**src/rtl/uart_frame_pkg.sv**
```systemverilog
// Shared encodings for the UART frame decoder: FSM states, error codes and
// the default start-of-frame byte.
package uart_frame_pkg;

    localparam logic [2:0] S_HUNT    = 3'd0;
    localparam logic [2:0] S_LEN     = 3'd1;
    localparam logic [2:0] S_CMD     = 3'd2;
    localparam logic [2:0] S_PAYLOAD = 3'd3;
    localparam logic [2:0] S_CHK     = 3'd4;

    typedef enum logic [2:0] {
        ST_HUNT    = S_HUNT,
        ST_LEN     = S_LEN,
        ST_CMD     = S_CMD,
        ST_PAYLOAD = S_PAYLOAD,
        ST_CHK     = S_CHK
    } state_t;

    localparam logic [1:0] E_NONE = 2'd0;
    localparam logic [1:0] E_LEN  = 2'd1;
    localparam logic [1:0] E_CHK  = 2'd2;
    localparam logic [1:0] E_TMO  = 2'd3;

    localparam logic [7:0] SYNC_DEFAULT = 8'hA5;

endpackage

```
**src/rtl/uart_frame_buf.sv**
```systemverilog
// Payload buffer: DEPTH x 8 register array, one synchronous write port and
// one combinational read port, cleared on reset.
module uart_frame_buf #(
    parameter int DEPTH = 16,
    parameter int AW    = $clog2(DEPTH)
) (
    input  logic          Clock,
    input  logic          Reset,
    input  logic          we,
    input  logic [AW-1:0] waddr,
    input  logic [7:0]    wdata,
    input  logic [AW-1:0] raddr,
    output logic [7:0]    rdata
);

    logic [7:0] mem [DEPTH];

    always_ff @(posedge Clock or negedge Reset) begin
        if (!Reset) begin
            for (int i = 0; i < DEPTH; i++) mem[i] <= 8'h00;
        end else if (we) begin
            mem[waddr] <= wdata;
        end
    end

    // Addresses beyond DEPTH (non power-of-two depths) read as zero.
    assign rdata = (int'(raddr) < DEPTH) ? mem[raddr] : 8'h00;

endmodule

```
**src/rtl/uart_frame_rx.sv**
```systemverilog
// Frame decoder behind the UART receiver: hunts for SYNC, assembles a
// length-prefixed checksummed frame and holds it for the controller.
module uart_frame_rx
    import uart_frame_pkg::*;
#(
    parameter logic [7:0] SYNC    = SYNC_DEFAULT,
    parameter int         MAX_LEN = 16,
    parameter int         TIMEOUT = 21700
) (
    input  logic                       Clock,
    input  logic                       Reset,
    input  logic                       arrived,
    input  logic [7:0]                 data,
    output logic                       frame_valid,
    output logic [7:0]                 frame_cmd,
    output logic [7:0]                 frame_len,
    input  logic [$clog2(MAX_LEN)-1:0] rd_addr,
    output logic [7:0]                 rd_data,
    input  logic                       frame_ack,
    output logic                       err,
    output logic [1:0]                 err_code,
    output logic                       overrun,
    output logic [2:0]                 dbg_state
);

    localparam int         AW       = $clog2(MAX_LEN);
    localparam int         CW       = $clog2(TIMEOUT + 1);
    localparam logic [7:0] MAX_LEN8 = 8'(MAX_LEN);

    // Handshake: frame_valid rises with a good frame and holds until frame_ack
    // is sampled high; frame_valid falls the next cycle. Ack while idle is ignored.

    state_t        state_q, state_n;
    logic          byte_stb;
    logic [7:0]    len_q, len_n, cmd_q, cmd_n, acc_q, acc_n, idx_q, idx_n;
    logic [CW-1:0] cnt_q, cnt_n;
    logic          fv_q, fv_n, err_q, err_n, ovr_q, ovr_n;
    logic [7:0]    fcmd_q, fcmd_n, flen_q, flen_n;
    logic [1:0]    code_q, code_n;
    logic          buf_we, hold;

    assign hold = fv_q && !frame_ack;

    always_ff @(posedge Clock or negedge Reset) begin
        if (!Reset) begin
            byte_stb <= 1'b0;
            state_q  <= ST_HUNT;
            len_q    <= '0;
            cmd_q    <= '0;
            acc_q    <= '0;
            idx_q    <= '0;
            cnt_q    <= '0;
            fv_q     <= 1'b0;
            fcmd_q   <= '0;
            flen_q   <= '0;
            err_q    <= 1'b0;
            code_q   <= E_NONE;
            ovr_q    <= 1'b0;
        end else begin
            byte_stb <= arrived;
            state_q  <= state_n;
            len_q    <= len_n;
            cmd_q    <= cmd_n;
            acc_q    <= acc_n;
            idx_q    <= idx_n;
            cnt_q    <= cnt_n;
            fv_q     <= fv_n;
            fcmd_q   <= fcmd_n;
            flen_q   <= flen_n;
            err_q    <= err_n;
            code_q   <= code_n;
            ovr_q    <= ovr_n;
        end
    end

    always_comb begin
        state_n = state_q;
        len_n   = len_q;
        cmd_n   = cmd_q;
        acc_n   = acc_q;
        idx_n   = idx_q;
        cnt_n   = cnt_q;
        fv_n    = fv_q;
        fcmd_n  = fcmd_q;
        flen_n  = flen_q;
        err_n   = 1'b0;
        code_n  = code_q;
        ovr_n   = ovr_q;
        buf_we  = 1'b0;

        if (fv_q && frame_ack) begin
            fv_n  = 1'b0;
            ovr_n = 1'b0;
        end

        if (byte_stb) begin
            cnt_n = CW'(TIMEOUT);
            if (hold) begin
                ovr_n = 1'b1;
            end else begin
                case (state_q)
                    ST_HUNT: begin
                        if (data == SYNC) state_n = ST_LEN;
                    end
                    ST_LEN: begin
                        if (data > MAX_LEN8) begin
                            err_n   = 1'b1;
                            code_n  = E_LEN;
                            state_n = ST_HUNT;
                        end else begin
                            len_n   = data;
                            acc_n   = data;
                            state_n = ST_CMD;
                        end
                    end
                    ST_CMD: begin
                        cmd_n   = data;
                        acc_n   = acc_q + data;
                        idx_n   = 8'd0;
                        state_n = (len_q == 8'd0) ? ST_CHK : ST_PAYLOAD;
                    end
                    ST_PAYLOAD: begin
                        buf_we = 1'b1;
                        acc_n  = acc_q + data;
                        idx_n  = idx_q + 8'd1;
                        if (idx_q + 8'd1 == len_q) state_n = ST_CHK;
                    end
                    ST_CHK: begin
                        if (data == acc_q) begin
                            fv_n   = 1'b1;
                            fcmd_n = cmd_q;
                            flen_n = len_q;
                        end else begin
                            err_n  = 1'b1;
                            code_n = E_CHK;
                        end
                        state_n = ST_HUNT;
                    end
                    default: state_n = ST_HUNT;
                endcase
            end
        end else if (state_q != ST_HUNT) begin
            // Fires on the cycle the counter would reach zero.
            if (cnt_q <= CW'(1)) begin
                err_n   = 1'b1;
                code_n  = E_TMO;
                state_n = ST_HUNT;
            end else begin
                cnt_n = cnt_q - CW'(1);
            end
        end
    end

    uart_frame_buf #(.DEPTH(MAX_LEN), .AW(AW)) u_buf (
        .Clock (Clock),
        .Reset (Reset),
        .we    (buf_we),
        .waddr (idx_q[AW-1:0]),
        .wdata (data),
        .raddr (rd_addr),
        .rdata (rd_data)
    );

    assign frame_valid = fv_q;
    assign frame_cmd   = fcmd_q;
    assign frame_len   = flen_q;
    assign err         = err_q;
    assign err_code    = code_q;
    assign overrun     = ovr_q;
    assign dbg_state   = state_q;

endmodule

```
**config.mk**
```make
export PLATFORM = ihp-sg13g2
export DESIGN_NAME = uart_frame_rx
export DESIGN_NICKNAME = d
export VERILOG_FILES = /design/src/rtl/uart_frame_pkg.sv /design/src/rtl/uart_frame_buf.sv /design/src/rtl/uart_frame_rx.sv
export SDC_FILE = /design/constraint.sdc
export NUM_CORES = 1
export LEC_CHECK = 0
export BUFFER_PORTS_ARGS = -buffer_cell sg13g2_buf_2
export CAP_MARGIN = 10
export CORE_UTILIZATION = 55
export DETAILED_ROUTE_END_ITERATION = 10
export PLACE_DENSITY = 0.84
export SYNTH_ARGS = -nofsm -noshare
export SYNTH_HDL_FRONTEND = slang
export SYNTH_SLANG_ARGS = --single-unit
```
**constraint.sdc**
```tcl
create_clock -name Clock -period 2.6 [get_ports Clock]
set_input_delay 0.39 -clock Clock [delete_from_list [all_inputs] [get_ports Clock]]
set_output_delay 0.39 -clock Clock [all_outputs]
set_load 0.005 [all_outputs]
```
**ihp-sg13g2_excerpts/config.mk**
```make
# From ihp-sg13g2/config.mk (excerpt)
# The design's config.mk overrides what is set with ?=.
export DONT_USE_CELLS += \
sg13g2_lgcp_1 \
sg13g2_sighold \
sg13g2_slgcp_1 \
sg13g2_dfrbp_2
export IO_PLACER_V ?= Metal2
export IO_PLACER_H ?= Metal3
export CORE_MARGIN ?= 17.5
export PLACE_DENSITY ?= 0.65
export MIN_ROUTING_LAYER    ?= Metal2
export MAX_ROUTING_LAYER    ?= Metal5
```
**ihp-sg13g2_excerpts/tech.lef**
```lef
# From ihp-sg13g2/lef/sg13g2_tech.lef (excerpt)
LAYER Metal1
  TYPE ROUTING ;
  DIRECTION HORIZONTAL ;
  PITCH 0.42 ;
  WIDTH 0.16 ;
END Metal1
LAYER Metal2
  TYPE ROUTING ;
  DIRECTION VERTICAL ;
  PITCH 0.48 ;
  WIDTH 0.20 ;
END Metal2
LAYER Metal3
  TYPE ROUTING ;
  DIRECTION HORIZONTAL ;
  PITCH 0.42 ;
  WIDTH 0.20 ;
END Metal3
LAYER Metal4
  TYPE ROUTING ;
  DIRECTION VERTICAL ;
  PITCH 0.48 ;
  WIDTH 0.20 ;
END Metal4
LAYER Metal5
  TYPE ROUTING ;
  DIRECTION HORIZONTAL ;
  PITCH 0.42 ;
  WIDTH 0.20 ;
END Metal5
# From ihp-sg13g2/lef/sg13g2_stdcell.lef (excerpt)
SITE CoreSite
  CLASS CORE ;
  SIZE 0.48 BY 3.78 ;
END CoreSite
```
**ihp-sg13g2_excerpts/setRC.tcl**
```tcl
# From ihp-sg13g2/setRC.tcl (excerpt)
# Resistance in kohm and capacitance in pF, per um of wire. Final timing uses extracted values instead.
set_layer_rc -layer Metal2 -resistance 2.53519E-03 -capacitance 1.69121E-04
set_layer_rc -layer Metal3 -resistance 1.54329E-03 -capacitance 1.82832E-04
set_layer_rc -layer Metal4 -resistance 6.31424E-04 -capacitance 1.66454E-04
set_layer_rc -layer Metal5 -resistance 6.84051E-04 -capacitance 8.57431E-05
set_wire_rc -signal -resistance 2.07259E-03 -capacitance 1.73072E-04
set_wire_rc -clock -resistance 2.48603E-03 -capacitance 1.44812E-04
```
**ihp-sg13g2_excerpts/cells.lib**
```liberty
/* Excerpt of the cell library that the flow read, with its values unchanged. It holds, for a
   selection of cell families, the type with the most total area after synthesis of run 1. It also
   covers part of the worst setup path after synthesis of run 1. Delay tables are given for some
   arcs of that path, cut to the rows and columns near its slews and loads. Where several tables fit
   an arc's edges, the slowest sets its delay; tables that set no delay on this path are left out.
   Everything else is left out. */
/* ihp-sg13g2/lib/sg13g2_stdcell_typ_1p20V_25C.lib */
library (sg13g2_stdcell_typ_1p20V_25C) {
  delay_model : table_lookup;
  capacitive_load_unit (1,pf);
  leakage_power_unit : "1pW";
  time_unit : "1ns";
  voltage_unit : "1V";
  nom_temperature : 25;
  nom_voltage : 1.2;
  operating_conditions (sg13g2_stdcell_typ_1p20V_25C) {
    process : 1;
    temperature : 25;
    voltage : 1.2;
  }
  lu_table_template (TIMING_DELAY_7x7ds1) {
    variable_1 : input_net_transition;
    variable_2 : total_output_net_capacitance;
  }
  cell (sg13g2_buf_1) {
    area : 7.2576;
    cell_leakage_power : 110.317;
    pin (X) {
      direction : "output";
      function : "A";
      timing () {
        related_pin : "A";
        timing_sense : positive_unate;
        timing_type : combinational;
        cell_rise (TIMING_DELAY_7x7ds1) {
          index_1 ("0.0186, 0.0966, 0.174");
          index_2 ("0.001, 0.0234, 0.039, 0.0648, 0.108, 0.18");
          values ( \
            "0.0497009, 0.115315, 0.158891, 0.230819, 0.350969, 0.551218", \
            "0.0829743, 0.149228, 0.192875, 0.26469, 0.385024, 0.585176", \
            "0.103788, 0.170779, 0.214343, 0.286279, 0.406452, 0.606907" \
          );
        }
      }
    }
    pin (A) {
      direction : "input";
      capacitance : 0.00226339;
      rise_capacitance : 0.00229273;
      fall_capacitance : 0.00223405;
    }
  }
  cell (sg13g2_dfrbpq_1) {
    area : 48.9888;
    cell_leakage_power : 510.516;
    pin (Q) {
      direction : "output";
      function : "IQ";
    }
    pin (CLK) {
      direction : "input";
      capacitance : 0.00276968;
      rise_capacitance : 0.00296935;
      fall_capacitance : 0.00253673;
    }
    pin (D) {
      direction : "input";
      capacitance : 0.00141962;
      rise_capacitance : 0.00140953;
      fall_capacitance : 0.00142972;
    }
    pin (RESET_B) {
      direction : "input";
      capacitance : 0.00508666;
      rise_capacitance : 0.00509659;
      fall_capacitance : 0.00507838;
    }
    ff (IQ,IQN) {
      clear : "RESET_B'";
      clocked_on : "CLK";
      next_state : "D";
    }
  }
  cell (sg13g2_mux2_1) {
    area : 18.144;
    cell_leakage_power : 246.339;
    pin (X) {
      direction : "output";
      function : "(!S*A0)+(S*A1)";
    }
    pin (A0) {
      direction : "input";
      capacitance : 0.00278055;
      rise_capacitance : 0.00282301;
      fall_capacitance : 0.00273808;
    }
    pin (A1) {
      direction : "input";
      capacitance : 0.00288461;
      rise_capacitance : 0.0029269;
      fall_capacitance : 0.00284232;
    }
    pin (S) {
      direction : "input";
      capacitance : 0.00505031;
      rise_capacitance : 0.00509659;
      fall_capacitance : 0.00500403;
    }
  }
  cell (sg13g2_mux4_1) {
    area : 38.1024;
    pin (X) {
      direction : "output";
      function : "(A0*(!S0*!S1))+(A1*(S0*!S1))+(A2*(!S0*S1))+(A3*(S0*S1))";
      timing () {
        related_pin : "A3";
        timing_sense : positive_unate;
        timing_type : combinational;
        cell_fall (TIMING_DELAY_7x7ds1) {
          index_1 ("0.0186, 0.0966, 0.174");
          index_2 ("0.001, 0.0234");
          values ( \
            "0.171646, 0.252591", \
            "0.202228, 0.283032", \
            "0.227146, 0.308496" \
          );
        }
      }
      timing () {
        related_pin : "S0";
        timing_sense : negative_unate;
        timing_type : combinational;
        when : "(A2 * !A3 * S1)";
        cell_fall (TIMING_DELAY_7x7ds1) {
          index_1 ("0.174, 0.3294, 0.6408");
          index_2 ("0.001, 0.0234");
          values ( \
            "0.259685, 0.3404", \
            "0.296848, 0.377372", \
            "0.352369, 0.433161" \
          );
        }
      }
    }
    pin (A0) {
      direction : "input";
      capacitance : 0.0027824;
      rise_capacitance : 0.00282588;
      fall_capacitance : 0.00273892;
    }
    pin (A1) {
      direction : "input";
      capacitance : 0.00275974;
      rise_capacitance : 0.00280055;
      fall_capacitance : 0.00271894;
    }
    pin (A2) {
      direction : "input";
      capacitance : 0.00278105;
      rise_capacitance : 0.0028228;
      fall_capacitance : 0.0027393;
    }
    pin (A3) {
      direction : "input";
      capacitance : 0.00284281;
      rise_capacitance : 0.00288339;
      fall_capacitance : 0.00280222;
    }
    pin (S0) {
      direction : "input";
      capacitance : 0.00824878;
      rise_capacitance : 0.00983066;
      fall_capacitance : 0.0066669;
    }
    pin (S1) {
      direction : "input";
      capacitance : 0.00501805;
      rise_capacitance : 0.0050733;
      fall_capacitance : 0.0049628;
    }
  }
  cell (sg13g2_nand2_1) {
    area : 7.2576;
    cell_leakage_power : 81.2456;
    pin (Y) {
      direction : "output";
      function : "!(A*B)";
    }
    pin (A) {
      direction : "input";
      capacitance : 0.00288593;
      rise_capacitance : 0.00292764;
      fall_capacitance : 0.00284422;
    }
    pin (B) {
      direction : "input";
      capacitance : 0.00297812;
      rise_capacitance : 0.00309603;
      fall_capacitance : 0.0028602;
    }
  }
  cell (sg13g2_o21ai_1) {
    area : 9.072;
    cell_leakage_power : 126.64;
    pin (Y) {
      direction : "output";
      function : "!((A1+A2)*B1)";
    }
    pin (A1) {
      direction : "input";
      capacitance : 0.00337155;
      rise_capacitance : 0.00346418;
      fall_capacitance : 0.00327892;
    }
    pin (A2) {
      direction : "input";
      capacitance : 0.0033406;
      rise_capacitance : 0.00352754;
      fall_capacitance : 0.00315366;
    }
    pin (B1) {
      direction : "input";
      capacitance : 0.00320963;
      rise_capacitance : 0.00329962;
      fall_capacitance : 0.00311964;
    }
  }
}
```
-- Word level (Yosys, flattened, before mapping)
Cells that the tools add are included.
- logic and storage cells: 122
- flip-flop bits (word level): 200
- output and inout port bits: 32
- input bits: 16
- equality and inequality tests: 15
- $lt $le $gt $ge: 5
- bitwise logic cells: 4
- multiplexer cells: 46
- add/sub/neg operators: 3
- reduce and logical (&&, ||, !) cells: 20
- operators by type and width (cell ; number):
    $bwmux W128 ; 1
    $mux W15 ; 3
    $bmux W8 S4 ; 1
    $demux W8 S4 ; 1
    $mux W8 ; 4
    $pmux W8 S2 ; 2
    $mux W3 ; 7
    $mux W1 ; 17
    $eq A8 B8 Y1 ; 2
    $le A15 B1 Y1 const B ; 1
    $sub A15 B1 Y15 const B ; 1
    $mux W2 ; 7
    $ne A3 B3 Y1 const B ; 4
    $pmux W3 S4 ; 1
    $reduce_and A4 Y1 ; 3
    $ge A5 B5 Y1 const B ; 2
    $not A4 Y5 ; 2
    $add A8 B1 Y8 const B ; 1
    $add A8 B8 Y8 ; 1
    $eq A8 B8 Y1 const B ; 1
    $gt A8 B5 Y1 const B ; 1
    $logic_not A8 Y1 ; 1
    $reduce_bool A2 Y1 ; 4
    $eq A3 B2 Y1 const B ; 2
    other kinds (17) ; 23

-- Longest topological paths before layout
Gate-level depths: netlist of run 1.
- depth after elaboration: 6
- depth in mapped cells: 13
- mapped depth without buffers: 8

-- By module
A second synthesis of run 1 with hierarchy kept.
- cells, all modules: 806
- area total of the unflattened synthesis: 18017.7 um^2
- by module, submodules not included (module ; area each (um^2) ; cells each ; seq. area each (um^2) ; instances):
    uart_frame_buf ; 10942.0 ; 385 ; 6270.6 ; 1
    uart_frame_rx ; 7075.7 ; 421 ; 3527.2 ; 1

-- Worst setup path after synthesis of run 1
OpenSTA, ideal clock, no wires.
- path kind: input-to-output
- start point: input rd_addr[2]
- end point: output rd_data[0]
- data required time: 2.210 ns
- stages on the path: 4
- slack: 0.827 ns
- arrival time: 1.383 ns
- buffers on the path: 2
- cell sequence: buf_1 > buf_1 > mux4_1 > mux4_1
- longest elaborated chain between the ends: 4
- ends and longest elaborated chain (element ; RTL line ; source):
    start, declared ; uart_frame_rx.sv:17 ; input logic [$clog2(MAX_LEN)-1:0] rd_addr,
    $not A4 Y5 (implied by the code) ; uart_frame_buf.sv:27 ; assign rdata = (int'(raddr) < DEPTH) ? mem[raddr] : 8'h00;
    $bmux W8 S4 ; uart_frame_buf.sv:27 ;
    $mux W8 (implied by the code) (2 in series) ; uart_frame_buf.sv:27 ;
    end, declared ; uart_frame_rx.sv:18 ; output logic [7:0] rd_data,
No other way between the ends. The select of a mux whose other input is x is not followed.

-- Final worst setup path of run 1
- start point: register byte_stb
- end point: register u_buf.mem[33] (netlist name)
- longest elaborated chain between the ends: 1
- ends and longest elaborated chain (element ; RTL line ; source):
    start, declared ; uart_frame_rx.sv:34 ; logic byte_stb;
    start signal, assigned ; uart_frame_rx.sv:60 ; byte_stb <= arrived;
    $mux W1 ; uart_frame_rx.sv:96 ; if (byte_stb) begin
    end signal, assigned by index ; uart_frame_buf.sv:22 ; mem[waddr] <= wdata;
    end, declared ; uart_frame_buf.sv:16 ; logic [7:0] mem [DEPTH];
No other way between the ends.
A chain may end at the register's enable or synchronous reset.

-- Use of the excerpt's cells after synthesis of run 1
- cells by type (cell type ; number ; area (um^2)):
    dfrbpq_1 ; 200 ; 9797.8
    mux2_1 ; 126 ; 2286.1
    mux4_1 ; 40 ; 1524.1
    o21ai_1 ; 62 ; 562.5
    nand2_1 ; 66 ; 479.0
    buf_1 ; 40 ; 290.3
    types not in the excerpt (35) ; 267 ; 2852.2
    all cells ; 801 ; 17791.9

-- Worst setup path after synthesis of run 1, arc by arc
OpenSTA, ideal clock, no wires.
- path kind: input-to-output
- arrival at the input port: 0.3900 ns
- arc by arc (cell type ; pins ; edge in and out ; slew at the input (ns) ; load (pF) ; arc delay (ns) ; arrival at the output (ns)):
    buf_1 ; A to X ; rise to rise ; 0.0000 ; 0.0265 ; 0.1160 ; 0.5060
    buf_1 ; A to X ; rise to rise ; 0.1162 ; 0.0983 ; 0.3635 ; 0.8694
    mux4_1 ; S0 to X ; rise to fall ; 0.4060 ; 0.0028 ; 0.3170 ; 1.1864
    mux4_1 ; A3 to X ; fall to fall ; 0.0460 ; 0.0050 ; 0.1968 ; 1.3833
- arrival time: 1.3833 ns
- data required time: 2.2100 ns
- slack: 0.8267 ns

==> results of run 1 <==
## cell usage in the layout, fill, tap and decap left out, types with 18 or more instances in the layout
cell      count
dfrbpq_1    200
mux2_1      126
buf_1        89
nand2_1      66
o21ai_1      62
buf_2        51
mux4_1       40
buf_8        33
a21oi_1      27
inv_1        25
nor2_1       24
nand3_1      19
nor3_1       18
## state kept, by name, summed over array words and instances (netlist names)
signal / cells
u_buf.mem: 128
err: 1
cnt_q: 15
acc_q: 8
dbg_state: 3
frame_len: 8
byte_stb: 1
len_q: 8
frame_cmd: 8
cmd_q: 8
frame_valid: 1
idx_q: 8
err_code: 2
overrun: 1
## stage by stage
| stage | hold slack [ps] | worst slack (ps) | instance area, µm² | total power, mW |
|---|---|---|---|---|
| 3_5_place_dp | 278 | 602 | 18100 | 5.29 |
| 2_1_floorplan | 262 | 827 | 17800 | 5.13 |
| 4_1_cts | 92.1 | 647 | 19700 | 8.05 |
| 5_1_grt | 93.8 | 483 | 19700 | 8.26 |
| 3_3_place_gp | 271 | 674 | 18100 | 5.27 |
| 6_report | 114 | 651 | 19700 | 8.03 |
## worst max-delay path: stages, from the launching register on
cell and delay [ps]:
dfrbpq_1 320, inv_8 50, nor2_2 60, and2_1 150
nand2_2 90, nor2b_2 140, nand3_1 210, nor2_1 520
mux2_1 290
## final cells by class
type / instances / area share, %
Sequential cell: 200 / 49.8
Multi-Input combinational cell: 506 / 36.1
Clock inverter: 8 / 0.221
Inverter: 20 / 0.655
Timing Repair Buffer: 140 / 5.63
Clock buffer: 49 / 7.64
## cells by family (layout without fill, tap and decap cells)
logic type,Yosys count,in the layout
and+or+nand+nor,213,213
DFF,200,200
muxes,166,166
AOI/OAI and AO/OA,108,108
buffers and inverters,95,217
xor gates and xnor gates,19,19
## path summary, 6_finish.rpt
path / from / endpoint / slack, ps / depth (start not counted)
setup / recovery: byte_stb$_DFF_PN0_ / u_buf.mem[33]$_DFFE_PN0P_ / 650 / 8
hold / removal: arrived / byte_stb$_DFF_PN0_ / 110 / 1
setup reg to reg: byte_stb$_DFF_PN0_ / u_buf.mem[33]$_DFFE_PN0P_ / 650 / 8
hold reg to reg: u_buf.mem[15]$_DFFE_PN0P_ / u_buf.mem[15]$_DFFE_PN0P_ / 280 / 2
max in group asynchronous: Reset / u_buf.mem[103]$_DFFE_PN0P_ / 1600 / 4
min in group asynchronous: Reset / cnt_q[13]$_DFFE_PN0P_ / 430 / 2
## where the power goes
| group | internal, mW | total, mW | switching (mW) |
|---|---|---|---|
| Clock | 1.84 | 2.76 | 0.925 |
| Sequential | 4.45 | 4.58 | 0.138 |
| Combinational | 0.324 | 0.687 | 0.363 |
## routing by layer
layer / wire length, µm / part of all wire, % / vias to the layer above / track usage, %
Metal5: 11 / 0.035 / - / 0
Metal2: 16800 / 54 / 3065 / 23.2
Metal1: - / - / 3290 / -
Metal3: 13600 / 43 / 161 / 14.3
Metal4: 1010 / 3.2 / 4 / 0.410
==> qor.txt, run 1 <==
Worst hold path type = in -> reg
Seq/Total Area, Yosys = 55.1%
Mapped cell area = 17800 µm²
RSZ-0062 raised after global routing = false
Syn_area_per_cell = 22.2 µm²
Nets@finish = 933
Clk slew on worst S/H paths = 30 ps
Nature of the critical path endpoint = flip-flop
Vias in the first global route = 6802
Count of cell types in the netlist = 41
Largest family of logic cells by synthesized area = multiplexers
Maximum fanout along the worst path = 8
TritonCTS Buffers = 49
Most used DFF post-synth = dfrbpq_1
Iter 0 DRT Violations = 422
Die width = 215 µm
Period utilization = 75.0%
Peak supply drop = 4.56 mV
Simple-gate area share of the yosys netlist = 11.0%
Setup Skew = 28.7 ps
Clock latency on the worst-skew pair = 390 ps
Largest net degree at the start of global routing = 17
N_taps = 0
Most numerous cell in the Yosys netlist = dfrbpq_1
Ports = 48
Global-route wire length before repair = 48800 µm
Setup Total Neg Slack = 0 ps
Area Overhead vs Synth = 10.6%
Starting Density = 55.8%
Fillers = 1428
Longest Clk Path Bufs = 3
Post-synthesis mux area share = 21.4%
Leak pwr = 914 nW
Post-CTS Hold Buffers = 0
Total of max-cap violations = 0
Register area = 9800 µm²
CTS root buf = buf_8
Port Buffers = 47
Startpoint types = flip-flop
Layout cell share with drive strength beyond 1 = 13.3%
Number of vias in the routed layout = 6520
XOR/XNOR share of the synthesized area = 1.55%
Critical path class = reg -> reg
Failing checks = fanout limit
Multi-input gate area = 7100 µm²
Net Count, Synth = 817
Dpl hpwl = 22500 µm
Leading area contributor after synthesis = dfrbpq_1
H-tree levels = 5
Top post-synthesis cells by area = dfrbpq_1 55%, mux2_1 13%, mux4_1 8.6%
CTS tree = done
Required @ worst endpoint = 2840 ps
Share of the synthesized area in the top cell type = 55.1%
Max-fanout violation count = 1
Final core occ = 61.7%
Routed wire length = 31400 µm
Core Area = 31900 µm²
RePlAce Congestion = 0.482
Post-Synthesis Cells = 801
YS warnings = 1
PwrDens = 408 nW/µm²
Fmax = 513 MHz
Final setup violating endpoints = 0
Final Hold Vio Count = 0
# rows = 47
Non-Filler Instances = 923
Die Height = 215 µm
Compound-Gate Fraction of Synth Area = 5.96%
Actual slew at the worst max-slew pin = 602 ps
Ant diodes = 0
Final Critical Period = 1950 ps
Worst EP arrival = 2190 ps
Final Max Tran Viols = 0
Post-DRT Antenna Nets = 0
Global route overflow = 0
GRT Overall Usage = 9.26%
Initial antenna violation count = 0
Via density = 7.06
Resize count post-CTS = 0
Synth cell count leaders = 200 x dfrbpq_1, 126 x mux2_1, 66 x nand2_1
Synthesized flop and latch total = 200
Status = finished with violations
Die area = 46200 µm²
Placed cells = 866
CTS sink cnt = 200
# DRC = 0
Drt first pass iters = 4
Max-Slew Margin vs Limit = 76.0%
Post-CTS Setup Bufs = 0
Wire per inst = 34.0 µm
Power figures use the tool's default switching activity.
==> run 2: changes to the inputs <==
--- a/config.mk
+++ b/config.mk
@@ -5,11 +5,12 @@
 export SDC_FILE = /design/constraint.sdc
 export NUM_CORES = 1
 export LEC_CHECK = 0
+export ABC_AREA = 1
 export BUFFER_PORTS_ARGS = -buffer_cell sg13g2_buf_2
 export CAP_MARGIN = 10
 export CORE_UTILIZATION = 55
 export DETAILED_ROUTE_END_ITERATION = 10
-export PLACE_DENSITY = 0.84
+export PLACE_DENSITY = 0.87
 export SYNTH_ARGS = -nofsm -noshare
 export SYNTH_HDL_FRONTEND = slang
 export SYNTH_SLANG_ARGS = --single-unit
==> constraint.sdc (replaced) <==
create_clock -name Clock -period 1.65 [get_ports Clock]
set_input_delay 0.2475 -clock Clock [delete_from_list [all_inputs] [get_ports Clock]]
set_output_delay 0.2475 -clock Clock [all_outputs]
set_load 0.005 [all_outputs]
==> run 2 against run 1 <==
Compared with the run above:
- the run still ends with fanout limit unresolved
- clock-buffer cell count did not move
- core utilization rose by 2.2 points
- synthesized cell count grew 42%
- combinational power is 110% higher
- maximum frequency is 23% higher
- synthesized area grew 1.6%
- setup slack worse by 590 ps
- power increased by 63%
- critical path type unchanged
- largest power group unchanged
- highest routed layer is now Metal4
==> qor.txt, run 2 <==
Status = finished with violations
Failing checks = fanout limit
Most frequent cells in the layout = 224 x nand2_1, 212 x o21ai_1, 198 x dfrbpq_1
Nets@finish = 1342 (+44%)
Dpl hpwl = 26000 µm (+15%)
Max-fanout violation count = 1 (unchanged)
Initial antenna violation count = 0 (unchanged)
CTS sink cnt = 200 (unchanged)
Total power = 13.1 mW (+63%)
Largest net degree at the start of global routing = 17 (unchanged)
Final Critical Period = 1590 ps (-363 ps)
Clock latency on the worst-skew pair = 390 ps (about the same)
Ports = 48 (unchanged)
Reg2Reg Setup Slack = 60 ps (-590 ps)
Final core occ = 63.9% (+2.2 points)
DP Area = 18700 µm² (+3.4%)
Post-Synthesis Cells = 1135 (+42%)
Post-route design area = 20500 µm² (+4.4%)
Max-Slew Margin vs Limit = 82.0% (+6.0 points)
Leak pwr = 871 nW (-4.7%)
RePlAce Congestion = 0.498 (+3.3%)
Core Area = 32100 µm² (+0.80%)
GRT Overall Usage = 10.2% (+0.95 points)
YS warnings = 1 (unchanged)
Seq/Total Area, Yosys = 54.2% (-0.87 points)
Most flops, register = u_buf.mem
# DRC = 0 (unchanged)
H-tree levels = 5 (unchanged)
Actual slew at the worst max-slew pin = 452 ps (-150 ps)
Longest Clk Path Bufs = 3 (unchanged)
Die area = 46800 µm² (+1.3%)
Final setup violating endpoints = 0 (unchanged)
Worst EP arrival = 1850 ps (-340 ps)
Net Count, Synth = 1151 (+41%)
Layout cell share with drive strength beyond 1 = 12.5% (-0.86 points)
Peak supply drop = 9.77 mV (+110%)
CTS tree = done
Critical path class = reg -> reg
Drt first pass iters = 4 (unchanged)
Worst hold path type = in -> reg
Fmax = 631 MHz (+23%)
Global route overflow = 0 (unchanged)
Count of cell types in the netlist = 30 (-27%)
Final Hold Vio Count = 0 (unchanged)
Pre-CTS setup slack = 76.5 ps (-526 ps)
Most used DFF post-synth = dfrbpq_1
Port Buffers = 47 (unchanged)
Nature of the critical path endpoint = flip-flop
Die Height = 216 µm (+0.67%)
Synth cell count leaders = 224 x nand2_1, 212 x o21ai_1, 200 x dfrbpq_1
Post-DRT Antenna Nets = 0 (unchanged)
Commonest non-fill, non-tap cell in the layout = nand2_1
Period utilization = 96.1% (+21 points)
Clk slew on worst S/H paths = 30 ps (about the same)
Post-route worst setup slack = 64.0 ps (-587 ps)
Leading area contributor after synthesis = dfrbpq_1
Vias in the first global route = 8414 (+24%)
CTS root buf = buf_8
Hold_ws = 97.2 ps (-16.8 ps)
Total of max-cap violations = 0 (unchanged)
PwrDens = 636 nW/µm² (+56%)
Startpoint types = flip-flop
Ant diodes = 0 (unchanged)
Starting Density = 56.2% (+0.45 points)
Via density = 6.68 (-5.5%)
Synthesized flop and latch total = 200 (unchanged)
Number of vias in the routed layout = 8893 (+36%)
Area Overhead vs Synth = 13.6%
Required @ worst endpoint = 1910 ps (-930 ps)
TritonCTS Buffers = 49 (unchanged)
Maximum fanout along the worst path = 7 (-1)
Routed wire length = 36600 µm (+16%)
Global-route wire length before repair = 56800 µm (+16%)
Final Max Tran Viols = 0 (unchanged)
Most numerous cell in the Yosys netlist = nand2_1
# rows = 47 (unchanged)
Wire per inst = 27.5 µm (-19%)
Syn_area_per_cell = 15.9 µm² (-28%)
Iter 0 DRT Violations = 583 (+38%)
Flip-flop count of the largest register after layout = 128 (unchanged)
Top Registers = u_buf.mem x128, cnt_q x15
Setup Skew = 32.6 ps (+3.88 ps)
Mapped cell area = 18100 µm² (+1.6%)
Top post-synthesis cells by area = dfrbpq_1 54%, o21ai_1 11%, nand2_1 9.0%
Die width = 216 µm (+0.67%)
Fillers = 1500 (+5.0%)
Share of the synthesized area in the top cell type = 54.2% (-0.87 points)
N_taps = 0 (unchanged)
[run 2: cell count changes in the layout (fill, tap and decap cells not counted), sizes merged, moves of 40 or more]
cell and change:
mux2 -114, nand3 +84, inv +75, mux4 -40, buf +84, o21ai +150
nand2 +165
[run 2: repair_timing]
item                                    CTS  global route
endpoints found under the hold margin     1             1
endpoints found under the setup margin    0           112
setup buffers                             0            23
hold buffers                              1             1
gates resized for setup                   0            10
[run 2: final cells by class]
| class | count | area, µm² | share of cell area [%] |
|---|---|---|---|
| sequential | 200 | 9800 | 47.7 |
| inverter | 95 | 524 | 2.55 |
| clock inverter | 8 | 43.5 | 0.212 |
| clock buffer | 49 | 1500 | 7.32 |
| timing repair buffer | 226 | 1930 | 9.37 |
| multi-input combinational | 754 | 6740 | 32.8 |
[run 2: kinds of logic (layout without fill, tap and decap cells)]
family,after synthesis,count (layout),synth area share (%)
flops,200,200,54.2
compound gates,279,279,14.1
buf+inv,181,378,8.54
xor+xnor,22,22,1.77
simple gates,441,441,20.2
mux,12,12,1.20
[run 2: where the power goes]
group	switching (mW)	total [mW]	internal, mW
sequential	0.207	7.24	7.04
clock	1.46	4.36	2.90
combinational	0.932	1.46	0.527
[run 2: path summary, 6_finish.rpt]
kind / start / endpoint / cells past startpoint
hold / removal: data[2] / acc_q[2]$_DFFE_PN0P_ / 3
setup reg to reg: idx_q[3]$_DFFE_PN0P_ / dbg_state[2]$_DFFE_PN0P_ / 11
setup / recovery: idx_q[3]$_DFFE_PN0P_ / dbg_state[2]$_DFFE_PN0P_ / 11
max in group asynchronous: Reset / u_buf.mem[84]$_DFFE_PN0P_ / 3
hold reg to reg: u_buf.mem[87]$_DFFE_PN0P_ / u_buf.mem[87]$_DFFE_PN0P_ / 2
min in group asynchronous: Reset / u_buf.mem[32]$_DFFE_PN0P_ / 1
[run 2: stage by stage]
stage,TNS [ps],instances
5_1_grt,-869,1332
2_1_floorplan,0,1135
3_3_place_gp,0,1250
3_5_place_dp,0,1250
6_report,0,1332
4_1_cts,0,1308
[run 2: critical path, cell delays in order, from the launching register on]
cell      delay [ps]
dfrbpq_1         290
nand2_2          100
nor2_2           100
nand2_2           80
nor2_2            80
nand2_1           80
xor2_1           150
xnor2_1          130
nand3_1          140
nand2_1           70
nand2_2          100
o21ai_1          120
[run 2: per-layer routing]
metal   wire length, µm  GRT usage, %  part of all wire, %
Metal2            18600          26.6                   51
Metal3            15400          15.2                   42
Metal4             2590         0.373                  7.1
Metal5                0             0                    0
